===== src/rtl/pc_sequencer_pkg.sv =====
// Shared definitions for the PC sequencer: word width, FSM state
// encodings and the decoder's instruction classes.
package pc_sequencer_pkg;

    localparam int WORD_W = 16;

    typedef enum logic [2:0] {
        ST_FETCH  = 3'd0,
        ST_DECODE = 3'd1,
        ST_EXEC   = 3'd2,
        ST_MEM    = 3'd3,
        ST_WB     = 3'd4,
        ST_HALT   = 3'd5
    } state_t;

    typedef enum logic [2:0] {
        OP_ALU    = 3'd0,
        OP_LOAD   = 3'd1,
        OP_STORE  = 3'd2,
        OP_BRANCH = 3'd3,
        OP_JUMP   = 3'd4,
        OP_CALL   = 3'd5,
        OP_RET    = 3'd6,
        OP_HALT   = 3'd7
    } opclass_t;

    // Control-flow classes retire in EXEC; everything else continues.
    function automatic logic is_ctrl_flow(input opclass_t op);
        return (op == OP_BRANCH) || (op == OP_JUMP) ||
               (op == OP_CALL)   || (op == OP_RET);
    endfunction

endpackage


===== src/rtl/pc_ret_stack.sv =====
// Return-address stack used by CALL/RET. Callers must not push when
// full or pop when empty; both are ignored here as a safeguard.
module pc_ret_stack
    import pc_sequencer_pkg::*;
#(
    parameter int DEPTH = 8
) (
    input  logic              i_clk,
    input  logic              i_reset,
    input  logic              i_push,
    input  logic              i_pop,
    input  logic [WORD_W-1:0] i_din,
    output logic [WORD_W-1:0] o_top,
    output logic              o_full,
    output logic              o_empty
);

    localparam int PTR_W = $clog2(DEPTH);

    logic [WORD_W-1:0] r_mem [DEPTH];
    logic [PTR_W:0]    r_count;
    logic [PTR_W-1:0]  w_wr_idx;
    logic [PTR_W-1:0]  w_top_idx;
    logic              w_do_push;
    logic              w_do_pop;

    assign w_wr_idx  = r_count[PTR_W-1:0];
    assign w_top_idx = w_wr_idx - PTR_W'(1);
    assign o_full    = (r_count == (PTR_W+1)'(DEPTH));
    assign o_empty   = (r_count == '0);
    assign o_top     = r_mem[w_top_idx];
    assign w_do_push = i_push && !o_full;
    assign w_do_pop  = i_pop && !o_empty && !i_push;

    always_ff @(posedge i_clk or posedge i_reset) begin
        if (i_reset) begin
            r_count <= '0;
        end else if (w_do_push) begin
            r_count <= r_count + (PTR_W+1)'(1);
        end else if (w_do_pop) begin
            r_count <= r_count - (PTR_W+1)'(1);
        end
    end

    // Storage needs no reset: entries above the count are never read.
    always_ff @(posedge i_clk) begin
        if (w_do_push) begin
            r_mem[w_wr_idx] <= i_din;
        end
    end

endmodule


===== src/rtl/pc_sequencer.sv =====
// Multi-cycle instruction sequencer: steps FETCH/DECODE/EXEC/MEM/WB and
// produces the next PC, including a return-address stack for CALL/RET.
module pc_sequencer
    import pc_sequencer_pkg::*;
#(
    parameter logic [15:0] RESET_VECTOR = 16'h0000,
    parameter int          STACK_DEPTH  = 8
) (
    input  logic        i_clk,
    input  logic        i_reset,
    input  logic [2:0]  i_opclass,
    input  logic        i_branch_taken,
    input  logic [15:0] i_target,
    input  logic [15:0] i_pc_cur,
    output logic        o_pc_en,
    output logic [15:0] o_pc_next,
    output logic        o_ir_en,
    output logic [2:0]  o_stage,
    output logic        o_halted,
    output logic        o_stk_ovf,
    output logic        o_stk_unf
);

    state_t            r_state;
    opclass_t          r_op;
    logic              r_stk_ovf;
    logic              r_stk_unf;

    logic [WORD_W-1:0] w_pc_inc;
    logic [WORD_W-1:0] w_stk_top;
    logic              w_stk_full;
    logic              w_stk_empty;
    logic              w_push;
    logic              w_pop;
    logic              w_retire;

    assign w_pc_inc = i_pc_cur + 16'd1;

    always_ff @(posedge i_clk or posedge i_reset) begin
        if (i_reset) begin
            r_state   <= ST_FETCH;
            r_op      <= OP_ALU;
            r_stk_ovf <= 1'b0;
            r_stk_unf <= 1'b0;
        end else begin
            case (r_state)
                ST_FETCH: begin
                    r_state <= ST_DECODE;
                end
                ST_DECODE: begin
                    r_op    <= opclass_t'(i_opclass);
                    r_state <= (opclass_t'(i_opclass) == OP_HALT) ? ST_HALT : ST_EXEC;
                end
                ST_EXEC: begin
                    if (r_op == OP_CALL && w_stk_full) begin
                        r_stk_ovf <= 1'b1;
                    end
                    if (r_op == OP_RET && w_stk_empty) begin
                        r_stk_unf <= 1'b1;
                    end
                    if (is_ctrl_flow(r_op)) begin
                        r_state <= ST_FETCH;
                    end else if (r_op == OP_LOAD || r_op == OP_STORE) begin
                        r_state <= ST_MEM;
                    end else begin
                        r_state <= ST_WB;
                    end
                end
                ST_MEM: begin
                    r_state <= (r_op == OP_LOAD) ? ST_WB : ST_FETCH;
                end
                ST_WB: begin
                    r_state <= ST_FETCH;
                end
                ST_HALT: begin
                    r_state <= ST_HALT;
                end
                default: begin
                    r_state <= ST_FETCH;
                end
            endcase
        end
    end

    // An instruction retires (and loads the PC) in the last state of its path.
    assign w_retire = ((r_state == ST_EXEC) && is_ctrl_flow(r_op)) ||
                      ((r_state == ST_MEM)  && (r_op == OP_STORE)) ||
                      (r_state == ST_WB);

    assign w_push = (r_state == ST_EXEC) && (r_op == OP_CALL) && !w_stk_full;
    assign w_pop  = (r_state == ST_EXEC) && (r_op == OP_RET)  && !w_stk_empty;

    always_comb begin
        o_pc_next = w_pc_inc;
        if (i_reset) begin
            o_pc_next = RESET_VECTOR;
        end else begin
            case (r_op)
                OP_BRANCH: o_pc_next = i_branch_taken ? i_target : w_pc_inc;
                OP_JUMP:   o_pc_next = i_target;
                OP_CALL:   o_pc_next = i_target;
                OP_RET:    o_pc_next = w_stk_empty ? w_pc_inc : w_stk_top;
                default:   o_pc_next = w_pc_inc;
            endcase
        end
    end

    // Reset forces a PC load every edge so the PC register takes the vector.
    assign o_pc_en   = i_reset | w_retire;
    assign o_ir_en   = (r_state == ST_FETCH) && !i_reset;
    assign o_halted  = (r_state == ST_HALT);
    assign o_stage   = r_state;
    assign o_stk_ovf = r_stk_ovf;
    assign o_stk_unf = r_stk_unf;

    pc_ret_stack #(
        .DEPTH (STACK_DEPTH)
    ) u_ret_stack (
        .i_clk   (i_clk),
        .i_reset (i_reset),
        .i_push  (w_push),
        .i_pop   (w_pop),
        .i_din   (w_pc_inc),
        .o_top   (w_stk_top),
        .o_full  (w_stk_full),
        .o_empty (w_stk_empty)
    );

endmodule


===== config.mk =====
export PLATFORM = ihp-sg13g2
export DESIGN_NAME = pc_sequencer
export DESIGN_NICKNAME = d
export VERILOG_FILES = /design/src/rtl/pc_sequencer_pkg.sv /design/src/rtl/pc_ret_stack.sv /design/src/rtl/pc_sequencer.sv
export SDC_FILE = /design/constraint.sdc
export NUM_CORES = 1
export LEC_CHECK = 0
export ABC_AREA = 1
export BUFFER_PORTS_ARGS = -buffer_cell sg13g2_buf_4
export CORE_MARGIN = 22
export CORE_UTILIZATION = 55
export DETAILED_ROUTE_END_ITERATION = 16
export PLACE_DENSITY = 0.82
export SLEW_MARGIN = 20
export SYNTH_ARGS = -nofsm -noshare
export SYNTH_HDL_FRONTEND = slang
export SYNTH_SLANG_ARGS = --single-unit

===== constraint.sdc =====
create_clock -name i_clk -period 2 [get_ports i_clk]
set_input_delay 0.1 -clock i_clk [delete_from_list [all_inputs] [get_ports i_clk]]
set_output_delay 0.1 -clock i_clk [all_outputs]
set_load 0.05 [all_outputs]

==> impl_metrics.ini, run 1 <==
[routing]
wl_metal4_um = 1070
vias = 6111
drt_iter0_drc = 427
wl_metal2_um = 13500
finalWirelength_um = 26800
ant_nets = 0
avgRoutedWirePerCell_um = 26.6
drc = 0
topRoutingLayerUsed = Metal5
route.metal3.wl_um = 12300
drtPass1Iterations = 5
viasPerCell = 6.05

[setup_path]
critical_path.most_common_cell = nor2_2
worst_path_max_delay_cell = dfrbpq_1
r2r-start = o_stage[1]
rr_worst_depth = 12
critPathKind = register to output pin
startpoint_type = register
cpPeakStageDelay_ns = 0.22
rrSetupSlack_ns = 0.15
crit_chain = nor2_2, inv_2, nor2_2, inv_2, nor2_2, nand2_2, o21ai_1, buf_4, nand3_1, a21oi_1, buf_4
worstPathMaxFanout = 8
cpLargestDelayFamily = buffers and inverters
crit_required_ns = 1.90
end_kind = output pin
worstReg2RegEnd = u_ret_stack.r_mem[1][3]
crit_buf_inv = 4
cp.arrival_ns = 1.80

[cts]
numCtsBuffers = 49
clock_sinks = 140
cts_tree = built
cts-root-buf = buf_8
h-tree-depth = 5
clkTransAtPathRegs_ns = 0.03
insertion_delay_ns = 0.37
clockBufferDepth = 3

[outcome]
status = finished, violations left
violations = max-fanout violations

[yosys]
synth_warnings = 1
synth_seq_area_share_pct = 55.9
synth_area_per_cell_um2 = 17.1
ys_types = 28
syn_area_um2 = 12300
ys_ff_latch = 140
syn_inst = 719

[grt]
grt-ovfl-total = 0
grt_antenna_before_repair = 0
grt_pass1_vias = 6175
grt_start_max_net_pins = 17
grt_pass1_wl_um = 41200
grt_use_total_pct = 9.79

[layout]
fin_cells = 1010
area_growth_pct = 31.9
layout_commonest_cell = dfrbpq_1
fin_nets = 1038
drive_gt1_share_pct = 16.3
final_area_um2 = 16200
final_cell_mix = dfrbpq_1, tiehi, nor2_1, a21oi_1, a22oi_1
final_core_util_pct = 73.7
num_antenna_cells = 0

[sta]
period_needed_ns = 1.90
setup_tns_ns = 0
fin_crit_sh_pct = 94.9
timing.hold.ws_ns = 0.102
maxSlewViolCount = 0
max_freq_mhz = 527
slew_headroom_pct = 87.1
worst_pin_slew_ns = 0.325
drv_fanout = 1
clock_skew_ns = 0.00980
final-setup-viol-count = 0
finalHoldViolCount = 0

[placed_design]
placed_cell_area_um2 = 14300
port_buffers = 61
dpl.cell_count = 935
gp_congestion = 0.567
dp_hpwl_um = 19100

[power]
power_leakage_uw = 0.487
peakVddDrop_uv = 9560
power_per_cell_area_nw_per_um2 = 679

[min_path]
worst_hold_path.num_cells = 5
hp-start = i_pc_cur[14]
holdCritPathClass = input port to register
holdPathEnd = u_ret_stack.r_mem[7][15]

[floorplanning]
core_area_um2 = 21900
die_area_um2 = 37400
die_w_um = 193
taps = 0
start_util_pct = 55.9
rows = 39
io-pin-count = 62
die_y_um = 193

[job]
cap_viol_max_count = 0
where the power goes:
group | internal [uW] | switching, uW
sequential | 4480 | 289
clock | 2390 | 1010
combinational | 1090 | 1740
stage by stage:
| stage | setup slack (ns) | power [uW] |
|---|---|---|
| finish | 0.103 | 11000 |
| global route | -0.0258 | 11400 |
| CTS | -0.00413 | 10800 |
| detailed placement | 0.00544 | 7350 |
| global placement | 0.0795 | 7290 |
| floorplan | 0.381 | 6420 |
final cells by class:
type / instances / area [um2]
Timing Repair Buffer: 154 / 1750
Inverter: 41 / 236
Sequential cell: 140 / 6860
Multi-Input combinational cell: 486 / 4830
Clock inverter: 12 / 65.3
Tie cell: 128 / 929
Fill cell: 940 / 5760
Clock buffer: 49 / 1500
worst max path at each step:
| stage | slack (ns) | endpoint | cells after the start | start |
|---|---|---|---|---|
| 6_report | 0.10 | o_pc_next[8] | 11 | u_ret_stack.r_count[0] |
| 2_1_floorplan | 0.38 | u_ret_stack.r_mem[3][11] | 14 | o_stage[1] |
| 5_1_grt | -0.03 | u_ret_stack.r_mem[2][11] | 14 | o_stage[1] |
| 4_1_cts | -0.004 | o_pc_next[12] | 10 | u_ret_stack.r_count[0] |
| 3_3_place_gp | 0.08 | o_pc_next[15] | 13 | i_pc_cur[0] |
| 3_5_place_dp | 0.005 | o_pc_next[15] | 13 | i_pc_cur[0] |
cell usage after synthesis:
master | count | share of area, %
a21o_1 | 1 | 0.10
a21oi_1 | 108 | 8.0
a21oi_2 | 1 | 0.12
a221oi_1 | 1 | 0.12
a22oi_1 | 76 | 6.7
and2_1 | 9 | 0.67
buf_1 | 35 | 2.1
buf_2 | 16 | 1.2
dfrbpq_1 | 140 | 56
inv_1 | 39 | 1.7
inv_2 | 1 | 0.059
inv_4 | 1 | 0.089
mux2_1 | 40 | 5.9
nand2_1 | 36 | 2.1
nand2_2 | 4 | 0.36
nand2b_1 | 6 | 0.44
nand3_1 | 50 | 3.7
nand4_1 | 7 | 0.62
nor2_1 | 109 | 6.5
nor2_2 | 1 | 0.089
nor2b_1 | 3 | 0.22
nor3_1 | 6 | 0.44
nor3_2 | 4 | 0.53
nor4_2 | 1 | 0.18
o21ai_1 | 15 | 1.1
tiehi | 1 | 0.059
xnor2_1 | 6 | 0.71
xor2_1 | 2 | 0.24
per-layer routing:
layer,global-route usage [%],up-vias
Metal4,0.0366,2
Metal2,24.3,2841
Metal3,15.8,205
Metal5,0,-
Metal1,-,3063
worst register-to-register path, stage delays in order, from the launching register on:
cell and delay, ns:
dfrbpq_1 0.22, inv_1 0.09, nor3_2 0.12, inv_1 0.09
nor4_2 0.20, inv_1 0.10, a21oi_2 0.13, inv_1 0.06
nor2_1 0.06, inv_1 0.08, nor2_2 0.14, buf_1 0.22
mux2_1 0.20
cells by family after synthesis:
group	after synthesis	share of synthesized area [%]
flip-flops	140	55.9
AO/OA/AOI/OAI	202	16.2
AND/OR/NAND/NOR	236	15.8
XOR/XNOR	8	0.947
other	1	0.0592
multiplexers	40	5.92
buffers and inverters	92	5.14
timing repair:
item                                   in CTS  in global routing
pin swaps                                   0                  7
setup buffers                               0                 11
gates resized for setup                     7                 34
hold buffers                                3                  0
endpoints found under the hold margin       4                  0
setup endpoints to repair                  15                 76
state kept, by name (all words and copies together) (netlist names):
name and count:
o_stk_ovf 1, u_ret_stack.r_count 4, o_stk_unf 1, r_op 3, o_stage 3, u_ret_stack.r_mem 128
Note: power is estimated with default switching activity, not from simulation.
==> run 2, diff against run 1 <==
- CTS_BUF_LIST: not set -> sg13g2_buf_8
==> run 2 against run 1 <==
Compared with the run above:
- the run still ends with max-fanout violations unresolved
- sequential share of layout area rose by 1.1 points
- non-clock buffer count shrank 3
- cell count shrank 0.30%
- clock-buffer cell count is the same
- largest cell class unchanged
- combinational power shrank 1%
- largest power group unchanged
- total power shrank 6.6%
- highest routed layer is now Metal4
==> impl_metrics.ini, run 2 (same netlist as run 1, synthesis figures left out) <==
[grt]
grt_pass1_vias = 6107
grt_start_max_net_pins = 17
grt-ovfl-total = 0
grt_pass1_wl_um = 40200
grt_antenna_before_repair = 0
grt_use_total_pct = 9.52

[setup_path]
startpoint_type = input port
crit_required_ns = 1.90
critPathKind = input port to output pin
cp.arrival_ns = 1.79
worstPathMaxFanout = 5
end_kind = output pin

[layout]
multi_input_area_um2 = 4830
largest_reg_flops = 128
layout_commonest_cell = dfrbpq_1
num_antenna_cells = 0
regMostFlops = u_ret_stack.r_mem
seq_area_um2 = 6860
area_growth_pct = 28.6
reg_top3 = u_ret_stack.r_mem x128, u_ret_stack.r_count x4
drive_gt1_share_pct = 15.4
final_cell_mix = dfrbpq_1, tiehi, nor2_1, a21oi_1, a22oi_1
final_core_util_pct = 71.9
fin_nets = 1035
fillers = 986

[routing]
drt_iter0_drc = 370
drtPass1Iterations = 4
avgRoutedWirePerCell_um = 26.0
viasPerCell = 5.95
ant_nets = 0
vias = 5988
finalWirelength_um = 26200
drc = 0

[placed_design]
pre_cts_slack_ns = 0.00544
port_buffers = 61
dp_hpwl_um = 19100
gp_congestion = 0.567

[sta]
period_needed_ns = 1.89
clock_skew_ns = 0.00703
worst_pin_slew_ns = 0.307
maxSlewViolCount = 0
slew_headroom_pct = 87.7
final-setup-viol-count = 0
max_freq_mhz = 528
drv_fanout = 1
setup_tns_ns = 0
rsz0062_at_grt = true
fin_crit_sh_pct = 94.6
finalHoldViolCount = 0
fin_ws_ns = 0.107

[cts]
clock_sinks = 140
cts_tree = built
insertion_delay_ns = 0.31
clkTransAtPathRegs_ns = 0.03
clockBufferDepth = 3
cts-root-buf = buf_8
h-tree-depth = 5
numCtsBuffers = 49

[floorplanning]
start_util_pct = 55.9
die_area_um2 = 37400
core_area_um2 = 21900
taps = 0
io-pin-count = 62
rows = 39
die_w_um = 193
die_y_um = 193

[min_path]
holdCritPathClass = input port to register

[outcome]
violations = max-fanout violations
status = finished, violations left

[power]
peakVddDrop_uv = 10400
power_per_cell_area_nw_per_um2 = 651
power_leakage_uw = 0.497

[job]
cap_viol_max_count = 0
run 2: changes by cell type in the layout (fill, tap and decap cells not counted), moves of 2 or more:
| cell | delta |
|---|---|
| buf_16 | -16 |
| buf_8 | +15 |
| buf_2 | -4 |
| inv_1 | +3 |
| inv_2 | -3 |
| buf_1 | +2 |
run 2: area by class of cell:
| cell class | instances | area share (%) |
|---|---|---|
| Multi-Input combinational cell | 486 | 30.6 |
| Inverter | 41 | 1.46 |
| Sequential cell | 140 | 43.5 |
| Clock buffer | 49 | 7.33 |
| Clock inverter | 12 | 0.414 |
| Timing Repair Buffer | 151 | 10.8 |
| Tie cell | 128 | 5.89 |
run 2: stage by stage:
step	hold slack (ns)	std cells	power, uW	cell area, um2
after floorplan	0.223	846	6420	13200
after global placement	0.280	935	7290	14300
after detailed placement	0.282	935	7350	14300
after CTS	0.145	999	10100	15600
after global routing	0.159	1007	10700	15800
final	0.166	1007	10300	15800
run 2: worst paths after layout:
path	start	endpoint	slack (ns)	cells after the start
setup / recovery	i_pc_cur[0]	o_pc_next[15]	0.11	14
hold / removal	i_pc_cur[15]	u_ret_stack.r_mem[7][15]	0.17	5
setup reg to reg	o_stage[1]	u_ret_stack.r_mem[1][3]	0.18	12
hold reg to reg	o_stk_unf	o_stk_unf	0.29	2
max in group asynchronous	i_reset	o_stk_ovf	1.37	4
min in group asynchronous	i_reset	u_ret_stack.r_count[3]	0.35	3
run 2: repair_timing:
| item | CTS | global route |
|---|---|---|
| setup buffers | 0 | 8 |
| hold endpoints to repair | 3 | 0 |
| resized for setup | 1 | 30 |
| endpoints found under the setup margin | 1 | 57 |
| pin swaps | 0 | 5 |
| hold buffers | 3 | 0 |
run 2: metal layers:
layer   routed length [um]  GRT usage (%)  vias up
Metal1                   -              -     3060
Metal2               13000           23.2     2766
Metal3               12200           15.7      162
Metal4                 917         0.0122        0
Metal5                   0              0        -
run 2: worst max-delay path, cell delays in order:
cell and delay (ns):
buf_4 0.08, nand2_2 0.08, nor3_2 0.16, nand4_1 0.15
buf_4 0.12, nor3_2 0.12, nand4_1 0.28, nor2_2 0.11
nand3_1 0.16, nand2_1 0.09, nand2_2 0.11, nand2_1 0.06
a21oi_1 0.07, buf_4 0.12
run 2: where the power goes:
part           switching (uW)  internal (uW)
Sequential                282           4480
Clock                     907           1810
Combinational            1710           1070
==> run 3, diff against run 2 <==
- PLACE_DENSITY: 0.82 -> 0.77
==> run 3 against run 2 <==
Compared with the run above:
- the flow still finishes with violations (max-fanout violations)
- hold slack lost 0.054 ns
- clock skew grew 0.0013 ns
- via count grew 1.7%
- worst setup slack gained 0.0037 ns
- flip-flop and latch count is the same
- sequential share of layout area grew 0.35 points
- combinational power shrank 2%
- global-route usage shrank 0.080 points
- register-to-register slack is essentially flat
- critical path type unchanged
- utilization shrank 0.57 points
- design area shrank 0.79%
==> impl_metrics.ini, run 3 (same netlist as run 1, synthesis figures left out) <==
[sta]
max_freq_mhz = 529
slew_headroom_pct = 87.9
finalHoldViolCount = 0
worst_pin_slew_ns = 0.303
final-setup-viol-count = 0
clock_skew_ns = 0.00831
fin_crit_sh_pct = 94.4
maxSlewViolCount = 0
setup_tns_ns = 0
drv_fanout = 1
period_needed_ns = 1.89

[routing]
finalWirelength_um = 25900
drt_iter0_drc = 422
vias = 6092
drc = 0
ant_nets = 0
route.metal3.wl_um = 11700
wl_metal2_um = 13100
avgRoutedWirePerCell_um = 25.8
wl_metal4_um = 1100
viasPerCell = 6.07
drtPass1Iterations = 5

[power]
peakVddDrop_uv = 12600
power_per_cell_area_nw_per_um2 = 653
power_uw = 10200
power_leakage_uw = 0.502

[min_path]
holdCritPathClass = input port to async pin

[setup_path]
crit_chain = buf_4, nand2_2, nor3_2, nand4_1, buf_2, nor3_2, nand4_1, buf_4, nor2_2, nand3_1, nand2_1, nand2_2, nand2_1, a21oi_1, buf_4
critical_path.most_common_cell = buf_4
worstPathMaxFanout = 5
r2r-start = o_stage[1]
end_kind = output pin
cp-startpoint = i_pc_cur[0]
crit_required_ns = 1.90
critPathKind = input port to output pin
worst_path_max_delay_cell = nand3_1
cpPeakStageDelay_ns = 0.19
cp.arrival_ns = 1.79
startpoint_type = input port

[job]
cap_viol_max_count = 0

[cts]
cts-root-buf = buf_8
clockBufferDepth = 3
insertion_delay_ns = 0.31
h-tree-depth = 5
cts_tree = built
clock_sinks = 140
numCtsBuffers = 49
clkTransAtPathRegs_ns = 0.02

[grt]
grt-ovfl-total = 0
grt_antenna_before_repair = 0
grt_pass1_wl_um = 40000
grt_use_total_pct = 9.44
grt_pass1_vias = 6089
grt_start_max_net_pins = 17

[layout]
num_antenna_cells = 0
layout_commonest_cell = dfrbpq_1
fin_nets = 1032
reg_top3 = u_ret_stack.r_mem x128, u_ret_stack.r_count x4
largest_reg_flops = 128
area_growth_pct = 27.6
drive_gt1_share_pct = 14.7
final_cell_mix = dfrbpq_1, tiehi, a21oi_1, nor2_1, a22oi_1
regMostFlops = u_ret_stack.r_mem

[floorplanning]
io-pin-count = 62
start_util_pct = 55.9
rows = 39
core_area_um2 = 21900
die_w_um = 193
die_y_um = 193
die_area_um2 = 37400
taps = 0

[outcome]
violations = max-fanout violations
status = finished, violations left

[placed_design]
gp_congestion = 0.563
port_buffers = 61
dp_hpwl_um = 19200
run 3: cell types whose count changed in the layout (fill, tap and decap cells not counted), sizes merged:
cell,previous run,this run
buf,197,194
run 3: path summary, 6_finish.rpt:
check,endpoint,slack (ns),depth (start not counted)
worst max-delay path,o_pc_next[15],0.11,15
worst min-delay path,u_ret_stack.r_count[1],0.11,2
worst max register to register,u_ret_stack.r_mem[3][1],0.17,12
worst min register to register,o_stk_ovf,0.29,1
max in group asynchronous,o_stk_ovf,1.58,3
min in group i_clk,u_ret_stack.r_mem[1][15],0.16,5
run 3: cell type report:
cell class                 count  area (um2)
tie                          128         929
timing repair buffer         148        1620
sequential                   140        6860
inverter                      41         232
multi-input combinational    486        4790
clock buffer                  49        1160
fill                         986        6290
clock inverter                12        65.3
run 3: routing by layer:
metal / part of all wire [%] / vias to the layer above / GRT usage (%)
Metal1: - / 3053 / -
Metal2: 51 / 2822 / 23.6
Metal3: 45 / 210 / 15.0
Metal4: 4.3 / 7 / 0.195
Metal5: 0.046 / - / 0
run 3: report_power, final:
group,switching (uW),total [uW],internal [uW]
sequential,277,4750,4480
clock,919,2730,1810
combinational,1680,2730,1050
run 3: timing repair:
action	4_1_cts	5_1_grt
hold buffers	3	0
setup endpoints to repair	15	33
pin swaps	0	2
resized for setup	4	15
setup buffers	0	5
endpoints found under the hold margin	3	0
run 3: metrics by stage:
| step | hold slack [ns] | instance area (um2) | setup slack (ns) | utilization [%] | std cells |
|---|---|---|---|---|---|
| finish | 0.112 | 15600 | 0.111 | 71.3 | 1004 |
| global route | 0.0997 | 15600 | -0.0104 | 71.3 | 1004 |
| global placement | 0.280 | 14300 | 0.214 | 65.0 | 935 |
| detailed placement | 0.290 | 14300 | 0.120 | 65.0 | 935 |
| floorplan | 0.223 | 13200 | 0.381 | - | 846 |
| CTS | 0.0977 | 15500 | 0.00758 | 70.9 | 999 |
run 3: critical path: cells and delay by family:
family                 cells  cell delay (ns)
AND/OR/NAND/NOR           10             1.16
buffers and inverters      4             0.47
AO/OA/AOI/OAI              1             0.07
